==> config.mk <==
export PLATFORM = asap7
export DESIGN_NAME = clk_en_gen
export DESIGN_NICKNAME = d
export VERILOG_FILES = /design/src/rtl/clk_en_gen.sv
export SDC_FILE = /design/constraint.sdc
export NUM_CORES = 1
export LEC_CHECK = 0
export BUFFER_PORTS_ARGS = -buffer_cell BUFx4_ASAP7_75t_R
export CAP_MARGIN = 20
export CORE_MARGIN = 1.5
export CORE_UTILIZATION = 53
export CORNER = WC
export DETAILED_ROUTE_END_ITERATION = 6
export GPL_TIMING_DRIVEN = 0
export MAX_ROUTING_LAYER = M5
export PLACE_DENSITY_LB_ADDON = 0.2
export REMOVE_ABC_BUFFERS = 1
export SETUP_SLACK_MARGIN = 5.0
export SLEW_MARGIN = 20
export SYNTH_ARGS = -nofsm -noshare
export SYNTH_HDL_FRONTEND = slang
export SYNTH_SLANG_ARGS = --single-unit
==> constraint.sdc <==
# times in ps, capacitances in fF
create_clock -name CLK -period 2710 [get_ports CLK]
set_clock_uncertainty 5 [all_clocks]
set_input_delay 271 -clock CLK [delete_from_list [all_inputs] [get_ports CLK]]
set_output_delay 271 -clock CLK [all_outputs]
set_load 2 [all_outputs]
==> src/rtl/clk_en_gen.sv <==
// Multi-channel fractional clock-enable generator: one DDS phase accumulator per
// channel, gated by a synchronised PLL lock with a settle hold-off.
module clk_en_gen #(
  parameter int CHANNELS = 4,
  parameter int ACC_W    = 24,
  parameter int HOLDOFF  = 1024,
  parameter logic [CHANNELS*ACC_W-1:0] INC_INIT = '0,
  localparam int SEL_W   = (CHANNELS > 1) ? $clog2(CHANNELS) : 1
) (
  input  logic                CLK,
  input  logic                RST,
  input  logic                LOCKED,
  input  logic                INC_WE,
  input  logic [SEL_W-1:0]    INC_SEL,
  input  logic [ACC_W-1:0]    INC_DATA,
  output logic [CHANNELS-1:0] EN,
  output logic [CHANNELS-1:0] TOG,
  output logic                READY
);

  localparam int CNT_W = (HOLDOFF > 1) ? $clog2(HOLDOFF) : 1;

  typedef enum logic [1:0] {WAIT_LOCK, SETTLE, RUN} state_e;

  logic                lock_meta_q, lock_s_q;
  state_e              state_q, state_d;
  logic [CNT_W-1:0]    cnt_q, cnt_d;
  logic                ready_q, ready_d;
  logic                acc_en;
  logic [ACC_W-1:0]    acc_q  [CHANNELS];
  logic [ACC_W-1:0]    acc_d  [CHANNELS];
  logic [ACC_W-1:0]    inc_q  [CHANNELS];
  logic [ACC_W-1:0]    inc_d  [CHANNELS];
  logic [ACC_W-1:0]    pend_q [CHANNELS];
  logic [ACC_W-1:0]    pend_d [CHANNELS];
  logic [ACC_W:0]      sum    [CHANNELS];
  logic [CHANNELS-1:0] pflag_q, pflag_d, en_q, en_d, tog_q, tog_d, carry, apply;

  // NOTE: every clocked process uses non-blocking assignments so all flops
  // update together on the edge regardless of process evaluation order.
  always_ff @(posedge CLK or posedge RST) begin
    if (RST) begin
      lock_meta_q <= 1'b0;
      lock_s_q    <= 1'b0;
    end else begin
      lock_meta_q <= LOCKED;
      lock_s_q    <= lock_meta_q;
    end
  end

  // NOTE: each always_comb assigns defaults first so no path can leave a
  // signal unassigned and infer a latch.
  always_comb begin
    state_d = state_q;
    cnt_d   = cnt_q;
    unique case (state_q)
      WAIT_LOCK: begin
        cnt_d = '0;
        if (lock_s_q) state_d = SETTLE;
      end
      SETTLE: begin
        if (!lock_s_q) begin
          state_d = WAIT_LOCK;
          cnt_d   = '0;
        end else if (cnt_q == CNT_W'(HOLDOFF - 1)) begin
          state_d = RUN;
          cnt_d   = '0;
        end else begin
          cnt_d = cnt_q + CNT_W'(1);
        end
      end
      RUN: begin
        if (!lock_s_q) state_d = WAIT_LOCK;
      end
      default: begin
        state_d = WAIT_LOCK;
        cnt_d   = '0;
      end
    endcase
  end

  assign ready_d = (state_d == RUN);
  // Accumulate only on edges that start and end in RUN; entry and exit edges clear.
  assign acc_en  = (state_q == RUN) && (state_d == RUN);

  always_comb begin
    pflag_d = pflag_q;
    en_d    = '0;
    tog_d   = '0;
    carry   = '0;
    apply   = '0;
    for (int i = 0; i < CHANNELS; i++) begin
      sum[i]    = {1'b0, acc_q[i]} + {1'b0, inc_q[i]};
      carry[i]  = sum[i][ACC_W];
      // A pending increment swaps in only at a wrap, when idle, or outside RUN.
      apply[i]  = pflag_q[i] && (carry[i] || (inc_q[i] == '0) || (state_q != RUN));
      inc_d[i]  = apply[i] ? pend_q[i] : inc_q[i];
      pend_d[i] = pend_q[i];
      if (apply[i]) pflag_d[i] = 1'b0;
      if (INC_WE && (INC_SEL == SEL_W'(i))) begin
        pend_d[i]  = INC_DATA;
        pflag_d[i] = 1'b1;
      end
      if (acc_en) begin
        acc_d[i] = sum[i][ACC_W-1:0];
        en_d[i]  = carry[i];
        tog_d[i] = tog_q[i] ^ carry[i];
      end else begin
        acc_d[i] = '0;
      end
    end
  end

  // NOTE: the increment and pending arrays are reset deliberately; the
  // increments must come up holding INC_INIT, so they are state, not storage.
  always_ff @(posedge CLK or posedge RST) begin
    if (RST) begin
      state_q <= WAIT_LOCK;
      cnt_q   <= '0;
      ready_q <= 1'b0;
      en_q    <= '0;
      tog_q   <= '0;
      pflag_q <= '0;
      for (int i = 0; i < CHANNELS; i++) begin
        acc_q[i]  <= '0;
        inc_q[i]  <= INC_INIT[i*ACC_W +: ACC_W];
        pend_q[i] <= '0;
      end
    end else begin
      state_q <= state_d;
      cnt_q   <= cnt_d;
      ready_q <= ready_d;
      en_q    <= en_d;
      tog_q   <= tog_d;
      pflag_q <= pflag_d;
      for (int i = 0; i < CHANNELS; i++) begin
        acc_q[i]  <= acc_d[i];
        inc_q[i]  <= inc_d[i];
        pend_q[i] <= pend_d[i];
      end
    end
  end

  assign EN    = en_q;
  assign TOG   = tog_q;
  assign READY = ready_q;

endmodule
==> impl_metrics.toml, run 1 <==
[outcome]
outcome = "complete, no violations"

[power_and_ir_drop]
ir_drop_uv = 444
total_leakage_power_nw = 3570
powerDensity_mw_per_mm2 = 900

[critical_path]
path_cells = "NOR2x1, FAx1, MAJx2, MAJx2, OA211x2, OA31x2, OA21x2, AOI221x1, BUFx3, BUFx3, BUFx3, BUFx3, BUFx3, BUFx3, BUFx3, NAND2x1, OA21x2"
endpoint_kind = "flip-flop"
max_stage_delay_ps = 114
cp_common_cell = "BUFx3"
ff2ff_path_depth = 17
setup.worst_path.start_class = "flip-flop"
critical_path_class = "reg -> reg"
worst_path_max_delay_cell = "DFFASRHQNx1"
crit_required_ps = 2802
path_buf_inv = 7
critPathMaxFanout = 6
r2r_start = "inc_q[0]"
critPathTopFamily = "buffers and inverters"
startpoint = "inc_q[0]"
cp_num_cells = 17
critPathArrivalTime_ps = 950

[sta]
report.final.slew_viol_count = 0
max_freq_ghz = 1.17
setup_viol = 0
final.min_clock_period_ps = 857
finalCritPeriodShare_pct = 31.6
hold_viol = 0
worst_slew_pin_slew_ps = 132
tns_ps = 0
rsz0062_at_grt = "false"
relSlewSlack_pct = 58.8

[drt]
post_drt_wl_per_cell_um = 2.12
first_pass_iters = 4
wirelength_mm = 5.23
vias_per_cell = 7.28
initialDrtViolationCount = 360
ant_nets = 0
vias = 17949
drc = 0

[clocking]
path_clk_slew_ps = 22
cts_tree = "done"
cts_resized = 0
h-tree-depth = 1
clk_path_buf_depth = 3
clk_latency_ps = 133
root_buffer = "BUFx8"
clkSinkCount = 314
numCtsBuffers = 20
cts_hold_buffers = 0
post-cts-setup-buffer-count = 0

[hold_path]
whs_path_depth = 1
min_from = "lock_meta_q"
hp-class = "reg -> reg"

[layout]
area_delta_synth_final_pct = 12.8
fin_area_um2 = 318
fillers = 2684
diodes = 0
drive_above_1_share_pct = 41.1
final_core_utilization_pct = 60.9
finalNetCount = 2319

[synth]
ys_ff_latch = 314
synth_area_per_cell_um2 = 0.148
synthTopCellsByCount = "314 x DFFASRHQNx1, 244 x OA21x2, 236 x NAND2x1, 156 x AND2x2, 150 x INVx1"
synth.most_common_cell = "DFFASRHQNx1"
synthFlopType = "DFFASRHQNx1"
synth-seq-area-share_pct = 42.3
synth.distinct_cells = 44
yosysTopAreaCell = "DFFASRHQNx1"
synthCells = 1904
synthArstFlopShare_pct = 100
ys_warn_count = 1
synth_top_area_share_pct = 42.3
synthTopCellsByArea = "DFFASRHQNx1 42%, OA21x2 8.8%, NAND2x1 7.3%, XOR2x2 5.6%, AND2x2 4.8%"
syn_area_um2 = 281

[floorplanning]
rows = 84
fp.dieW_um = 26.0
dieHeight_um = 26.0
dieArea_um2 = 678
start_util_pct = 54.0
io_pins = 39
coreArea_um2 = 522

[placement]
placed_area_um2 = 309
place_congestion = 0.599
dpl.hpwl_mm = 4.02
portBuffers = 38

[global_routing]
first_global_vias = 16541
grt_max_degree = 34
grt_usage_pct = 12.1
grt_pass1_wl_mm = 8.38
grt-ovfl-total = 0

[run]
drv_cap = 0
==> sequential cells by signal, indices dropped and copies added (netlist names) <==
name / cells
pflag_q: 4
cnt_q: 10
state_q: 1
inc_q: 96
lock_s_q: 1
lock_meta_q: 1
READY: 1
pend_q: 96
TOG: 4
EN: 4
acc_q: 96
==> cells in the final DEF (no fill, tap or decap), types with 6 or more instances in the layout <==
cell type / n
OA21x2: 244
NAND2x1: 236
AND2x2: 156
XNOR2x2: 63
AO21x1: 54
AND4x1: 29
XOR2x2: 99
NAND3x1: 8
AO211x2: 6
BUFx4f: 32
NOR2x1: 45
OR3x1: 38
OAI21x1: 27
OA31x2: 7
OA211x2: 25
AOI211x1: 15
BUFx6f: 10
OR5x1: 8
AND5x1: 11
INVx1: 149
BUFx16f: 27
BUFx8: 7
AOI21x1: 45
BUFx4: 38
AND3x1: 26
MAJx2: 99
DFFASRHQNx1: 314
OR4x1: 10
TIEHIx1: 314
OR2x2: 71
BUFx3: 34
==> metrics by stage <==
step,instances,hold WS [ps],setup slack [ps],power (W)
after floorplan,2138,62.2,902,0.000190
after detailed placement,2431,67.1,1861,0.000201
after CTS,2467,66.3,1852,0.000287
after global placement,2344,65.7,407,0.000201
after global routing,2467,68.7,1829,0.000295
final,2467,65.8,1853,0.000286
==> final timing paths <==
kind | endpoint | slack (ps)
hold / removal | lock_s_q | 66
max in group asynchronous | acc_q[75] | 2246
setup reg to reg | inc_q[9] | 1853
min in group asynchronous | state_q[0] | 164
hold reg to reg | lock_s_q | 66
setup / recovery | inc_q[9] | 1853
==> power breakdown <==
| group | internal, W | leakage (nW) | total, W | switching, W |
|---|---|---|---|---|
| clock network | 0.0000464 | 172 | 0.0000858 | 0.0000392 |
| registers | 0.000100 | 749 | 0.000120 | 0.0000189 |
| logic | 0.0000417 | 2650 | 0.0000801 | 0.0000358 |
==> cell type report <==
class                      count  area (um^2)  area share [%]
clock inverter                 8        0.919           0.289
sequential                   314          119            37.5
inverter                     150         6.60            2.08
timing repair buffer         125         15.5            4.87
tie                          314         13.7            4.32
tap                          168         4.90            1.54
clock buffer                  28         7.48            2.36
multi-input combinational   1360          149            47.1
==> per-layer routing <==
layer | wire length (um) | GRT usage, %
M2 | 2000 | 22.9
M3 | 2680 | 19.7
M4 | 486 | 1.75
M5 | 61 | 0.886
M6 | 0 | -
M7 | 0 | -
==> logic make-up (layout without fill, tap and decap cells) <==
family / after synthesis / after routing / share of synthesized area, %
simple gates: 643 / 643 / 20.7
compound gates: 448 / 448 / 18.0
flops: 314 / 314 / 42.3
buf+inv: 229 / 311 / 4.60
xor+xnor: 166 / 166 / 9.48
fa+ha+maj: 103 / 103 / 4.90
other cells: 1 / 314 / 0.0155
(Power assumes the default switching activity.)
==> inputs of run 2 (changes only) <==
--- a/config.mk
+++ b/config.mk
@@ -5,6 +5,7 @@
 export SDC_FILE = /design/constraint.sdc
 export NUM_CORES = 1
 export LEC_CHECK = 0
+export ABC_AREA = 1
 export BUFFER_PORTS_ARGS = -buffer_cell BUFx4_ASAP7_75t_R
 export CAP_MARGIN = 20
 export CORE_MARGIN = 1.5
==> constraint.sdc (replaced) <==
# times in ps, capacitances in fF
create_clock -name CLK -period 890 [get_ports CLK]
set_clock_uncertainty 5 [all_clocks]
set_input_delay 89 -clock CLK [delete_from_list [all_inputs] [get_ports CLK]]
set_output_delay 89 -clock CLK [all_outputs]
set_load 2 [all_outputs]
==> run 2 against run 1 <==
Compared with the run above: via count up 20%; worst hold slack worse by 62 ps; synthesized cell count up 33%; fmax up 21%; final cell count up 27%; first-iteration DRC count up 7.8%; count of clock-buffer cells in the layout up 1; sequential power rose to 3.1 times the previous value; highest routed layer unchanged.
==> impl_metrics.toml, run 2 <==
[synth]
synthCells = 2525
synthTopCellsByArea = "DFFASRHQNx1 36%, OAI21x1 9.8%, NOR2x1 8.6%, NAND2x1 8.4%, AOI21x1 7.2%"
synth_top_area_share_pct = 36.5
synth.most_common_cell = "INVx1"
ys_warn_count = 1
yosysTopAreaCell = "DFFASRHQNx1"
synth.distinct_cells = 34
synth_area_per_cell_um2 = 0.129
synthFlopType = "DFFASRHQNx1"
ys_ff_latch = 314
synth-seq-area-share_pct = 36.5
synthTopCellsByCount = "442 x INVx1, 320 x NOR2x1, 314 x DFFASRHQNx1, 314 x NAND2x1, 273 x OAI21x1"
syn_area_um2 = 326
synthArstFlopShare_pct = 100

[placement]
portBuffers = 38
dpl.hpwl_mm = 5.10
placedCellCount = 3075
placed_area_um2 = 356
place_congestion = 0.632

[critical_path]
critPathMaxFanout = 5
crit_required_ps = 980
critical_path_class = "reg -> reg"
path_cells = "NOR2x1, FAx1, INVx1, NAND2x1, AOI21x1, AOI21x1, NOR2x2, NOR2x2, AOI21x1, BUFx4f, BUFx3, BUFx3, BUFx4f, NAND2x2, NAND2x2"
max_stage_delay_ps = 115
path_buf_inv = 5
endpoint_kind = "flip-flop"
setup.worst_path.start_class = "flip-flop"
worst_path_max_delay_cell = "DFFASRHQNx1"
cp_common_cell = "AOI21x1"
critPathTopFamily = "buffers and inverters"
critPathArrivalTime_ps = 801

[drt]
wl_m2_mm = 2.37
first_pass_iters = 4
post_drt_wl_per_cell_um = 2.01
m3WireLength_mm = 3.33
initialDrtViolationCount = 388
ant_nets = 0
wirelength_mm = 6.28
routed-wl-m4_um = 466
vias_per_cell = 6.88
vias = 21535
drc = 0

[layout]
drive_above_1_share_pct = 17.9
area_delta_synth_final_pct = 12.3
final_cells = 3130
finalNetCount = 2968
diodes = 0
layout_common_cells = "440 x INVx1, 320 x NOR2x1, 314 x DFFASRHQNx1, 314 x TIEHIx1, 314 x NAND2x1"
fin_area_um2 = 367
layout_commonest_cell = "INVx1"
fillers = 3169
top_regs = "acc_q (96), inc_q (96), pend_q (96)"

[clocking]
root_buffer = "BUFx8"
post-cts-setup-buffer-count = 0
path_clk_slew_ps = 28
clk_latency_ps = 130
h-tree-depth = 1
numCtsBuffers = 20
clk_path_buf_depth = 3
clkSinkCount = 314
cts_hold_buffers = 13
cts_tree = "done"
cts_resized = 0

[global_routing]
grt-ovfl-total = 0
grt_usage_pct = 12.8
first_global_vias = 20232
grt_pass1_wl_mm = 10.1
grt_max_degree = 33

[sta]
worst_hold_slack_ps = 4.18
report.final.slew_viol_count = 0
max_freq_ghz = 1.41
final.min_clock_period_ps = 711
relSlewSlack_pct = 23.5
worst_slew_pin_slew_ps = 245
tns_ps = 0
finalCritPeriodShare_pct = 79.9
rsz0062_at_grt = "false"
setup_viol = 0
hold_viol = 0

[power_and_ir_drop]
powerDensity_mw_per_mm2 = 2710
ir_drop_uv = 1340
total_leakage_power_nw = 3710

[floorplanning]
coreArea_um2 = 609
io_pins = 39
rows = 91
fp.dieW_um = 27.8
dieHeight_um = 27.8
start_util_pct = 53.6
dieArea_um2 = 774

[hold_path]
hp-class = "in -> reg"

[run]
drv_cap = 0

[outcome]
outcome = "complete, no violations"
[run 2: cell types whose count changed in the layout (fill, tap and decap cells not counted), moves of 49 or more]
| cell | previous run | this run |
|---|---|---|
| MAJx2 | 99 | 16 |
| NAND2x1 | 236 | 314 |
| INVx1 | 149 | 440 |
| OR2x2 | 71 | 0 |
| AO21x1 | 54 | 115 |
| AOI21x1 | 45 | 202 |
| OA21x2 | 244 | 66 |
| OAI21x1 | 27 | 273 |
| NOR2x1 | 45 | 320 |
| NAND2x2 | 0 | 49 |
| AND2x2 | 156 | 65 |
[run 2: report_power, final]
group	switching, W	leakage, nW	internal [W]
clock network	0.000122	174	0.000144
registers	0.0000684	664	0.000305
logic	0.000205	2880	0.000147
total	0.000395	3710	0.000596
[run 2: area by class of cell]
class	instances	area [um^2]	share of cell area [%]
tie cells	314	13.7	3.75
repair buffers	154	19.8	5.40
clock buffers	29	7.65	2.09
inverters	445	19.6	5.35
multi-input cells	1685	180	49.1
well taps	182	5.31	1.45
flip-flops and latches	314	119	32.5
clock inverters	7	1.31	0.358
[run 2: worst paths after layout]
path                                   end  depth (start not counted)         start  slack (ps)
worst max-delay path             inc_q[84]                         15     inc_q[72]         179
worst min-delay path            pend_q[85]                          2  INC_DATA[13]           4
worst max register to register   inc_q[84]                         15     inc_q[72]         179
worst min register to register    lock_s_q                          1   lock_meta_q          74
max in group asynchronous        acc_q[85]                          9           RST         570
min in group asynchronous            EN[1]                          4           RST          32
[run 2: routing by layer]
layer	track usage (%)	share of wire [%]
M2	23.4	38
M3	21.7	53
M4	1.25	7.4
M5	1.20	1.6
M6	-	0
M7	-	0
[run 2: metrics by stage]
step           util [%]  total power, W  worst slack, ps
4_1_cts            60.1        0.000997              179
3_3_place_gp       56.1        0.000715            -1256
6_report           60.2        0.000994              179
5_1_grt            60.2         0.00103              156
2_1_floorplan         -        0.000672             -736
3_5_place_dp       58.5        0.000730              183
[run 2: kinds of logic (layout without fill, tap and decap cells)]
group,count (synthesis),count (layout),share of synthesized area [%]
compound gates,661,661,22.3
xor+xnor,129,129,6.44
fa+ha+maj,20,20,0.893
buf+inv,525,635,8.31
flops,314,314,36.5
other cells,1,314,0.0134
simple gates,875,875,25.5
==> inputs of run 3 (changes only) <==
==> constraint.sdc (replaced) <==
# times in ps, capacitances in fF
create_clock -name CLK -period 650 [get_ports CLK]
set_clock_uncertainty 5 [all_clocks]
set_input_delay 65 -clock CLK [delete_from_list [all_inputs] [get_ports CLK]]
set_output_delay 65 -clock CLK [all_outputs]
set_load 2 [all_outputs]
==> run 3 against run 2 <==
Compared with the run above: die area stayed put; flip-flop and latch count unchanged; sequential share of layout area fell by 0.77 points; core utilization is 1.5 points higher; via count increased by 2.3%; non-clock buffer count is 110 higher; sequential power rose by 34%; clock power up 37%; combinational power up 49%; setup slack lost 160 ps; final area increased by 2.4%.
==> impl_metrics.toml, run 3 (synthesis results as in run 2) <==
[layout]
drive_above_1_share_pct = 21.2
top_regs = "acc_q (96), inc_q (96), pend_q (96)"
area_delta_synth_final_pct = 15.0
layout_common_cells = "434 x INVx1, 319 x NOR2x1, 314 x DFFASRHQNx1, 314 x TIEHIx1, 312 x NAND2x1"
fillers = 3152
layout_commonest_cell = "INVx1"
fin_area_um2 = 375
finalNetCount = 3078
diodes = 0

[drt]
vias_per_cell = 6.80
wirelength_mm = 6.46
first_pass_iters = 4
ant_nets = 0
wl_m2_mm = 2.39
post_drt_wl_per_cell_um = 1.99
routed-wl-m4_um = 501
initialDrtViolationCount = 401
drc = 0
m3WireLength_mm = 3.46
vias = 22039

[global_routing]
grt_usage_pct = 13.1
grt_pass1_wl_mm = 10.3
grt_max_degree = 33
grt-ovfl-total = 0
first_global_vias = 20511

[floorplanning]
rows = 91
fp.dieW_um = 27.8
start_util_pct = 53.6
io_pins = 39
dieArea_um2 = 774
dieHeight_um = 27.8
coreArea_um2 = 609

[placement]
placed_area_um2 = 356
portBuffers = 38
place_congestion = 0.632
place_ws_ps = -56.5
dpl.hpwl_mm = 5.10

[critical_path]
setup.worst_path.start_class = "flip-flop"
critical_path_class = "reg -> reg"
critPathArrivalTime_ps = 718
critPathMaxFanout = 7
r2r_start = "inc_q[63]"
crit_required_ps = 740
startpoint = "inc_q[63]"
endpoint_kind = "flip-flop"

[run]
drv_cap = 0

[power_and_ir_drop]
p_int_w = 0.000839
switchingPower_w = 0.000551
ir_drop_uv = 1850
switching_share_pct = 39.5
fin_total_pwr_w = 0.00139
power_frac_seq_pct = 35.9
powerDensity_mw_per_mm2 = 3710
pwr-share-clk_pct = 26.2
total_leakage_power_nw = 3850
combPwrFrac_pct = 37.9

[hold_path]
min_from = "INC_DATA[13]"
hp-class = "in -> reg"

[sta]
final.min_clock_period_ps = 628
worst_slack_ps = 22.3
hold_viol = 0
relSlewSlack_pct = 24.9
finalCritPeriodShare_pct = 96.6
max_freq_ghz = 1.59
report.final.slew_viol_count = 0
rsz0062_at_grt = "false"
tns_ps = 0
setup_viol = 0
worst_slew_pin_slew_ps = 240

[clocking]
path_clk_slew_ps = 28
clkSinkCount = 314
root_buffer = "BUFx8"
clk_latency_ps = 131
cts_tree = "done"
clk_path_buf_depth = 3
h-tree-depth = 1
numCtsBuffers = 20

[outcome]
outcome = "complete, no violations"
run 3: area by class of cell:
cell class	count	area, um^2	area share (%)
tie	314	13.7	3.66
tap	182	5.31	1.41
multi-input combinational	1685	180	48.1
timing repair buffer	264	28.3	7.53
clock buffer	29	7.65	2.04
sequential	314	119	31.7
clock inverter	7	1.31	0.350
inverter	445	19.7	5.24
run 3: worst paths after layout:
check	end	slack, ps	cells after the start
setup / recovery	inc_q[51]	22	13
hold / removal	pend_q[85]	5	3
setup reg to reg	inc_q[51]	22	13
hold reg to reg	lock_s_q	73	1
max in group asynchronous	acc_q[85]	348	9
min in group asynchronous	EN[1]	10	4
run 3: power by group through the flow:
stage | Clock [W] | Combinational (W) | Sequential (W)
final | 0.000365 | 0.000528 | 0.000501
after global routing | 0.000382 | 0.000554 | 0.000506
after CTS | 0.000369 | 0.000504 | 0.000506
after detailed placement | 0 | 0.000479 | 0.000519
after global placement | 0 | 0.000447 | 0.000532
after floorplan | 0 | 0.000408 | 0.000511
run 3: critical path, cell delays in order, from the launching register on:
cell and delay (ps):
DFFASRHQNx1 133, XNOR2x2 71, NOR2x2 27, NAND2x1 37
NOR2x2 28, NAND2x1 27, NOR2x2 28, NOR3x1 39
BUFx4f 46, BUFx6f 35, BUFx4f 38, BUFx6f 34
OAI21x1 17, NAND2x1 22
run 3: stage by stage:
step / std cells / hold WS, ps / util, %
6_report: 3240 / 4.57 / 61.7
5_1_grt: 3240 / 0.0221 / 61.7
4_1_cts: 3179 / 0.663 / 60.8
3_5_place_dp: 3075 / 76.6 / 58.5
3_3_place_gp: 2978 / 77.5 / 56.1
2_1_floorplan: 2758 / 41.1 / -
run 3: per-layer routing:
metal  vias up  share of wire, %  global-route usage [%]
M7           -                 0                       -
M4          72               7.8                    1.23
M2       12551                37                    23.6
M3         875                54                    22.4
M6           0                 0                       -
M5           0               1.6                    1.21
M1        8541                 -                       -
run 3: timing repair:
| action | 4_1_cts | 5_1_grt |
|---|---|---|
| setup buffers | 35 | 59 |
| pin swaps | 4 | 12 |
| setup endpoints to repair | 22 | 23 |
| hold buffers | 33 | 2 |
| resized for setup | 2 | 8 |
| endpoints found under the hold margin | 62 | 2 |
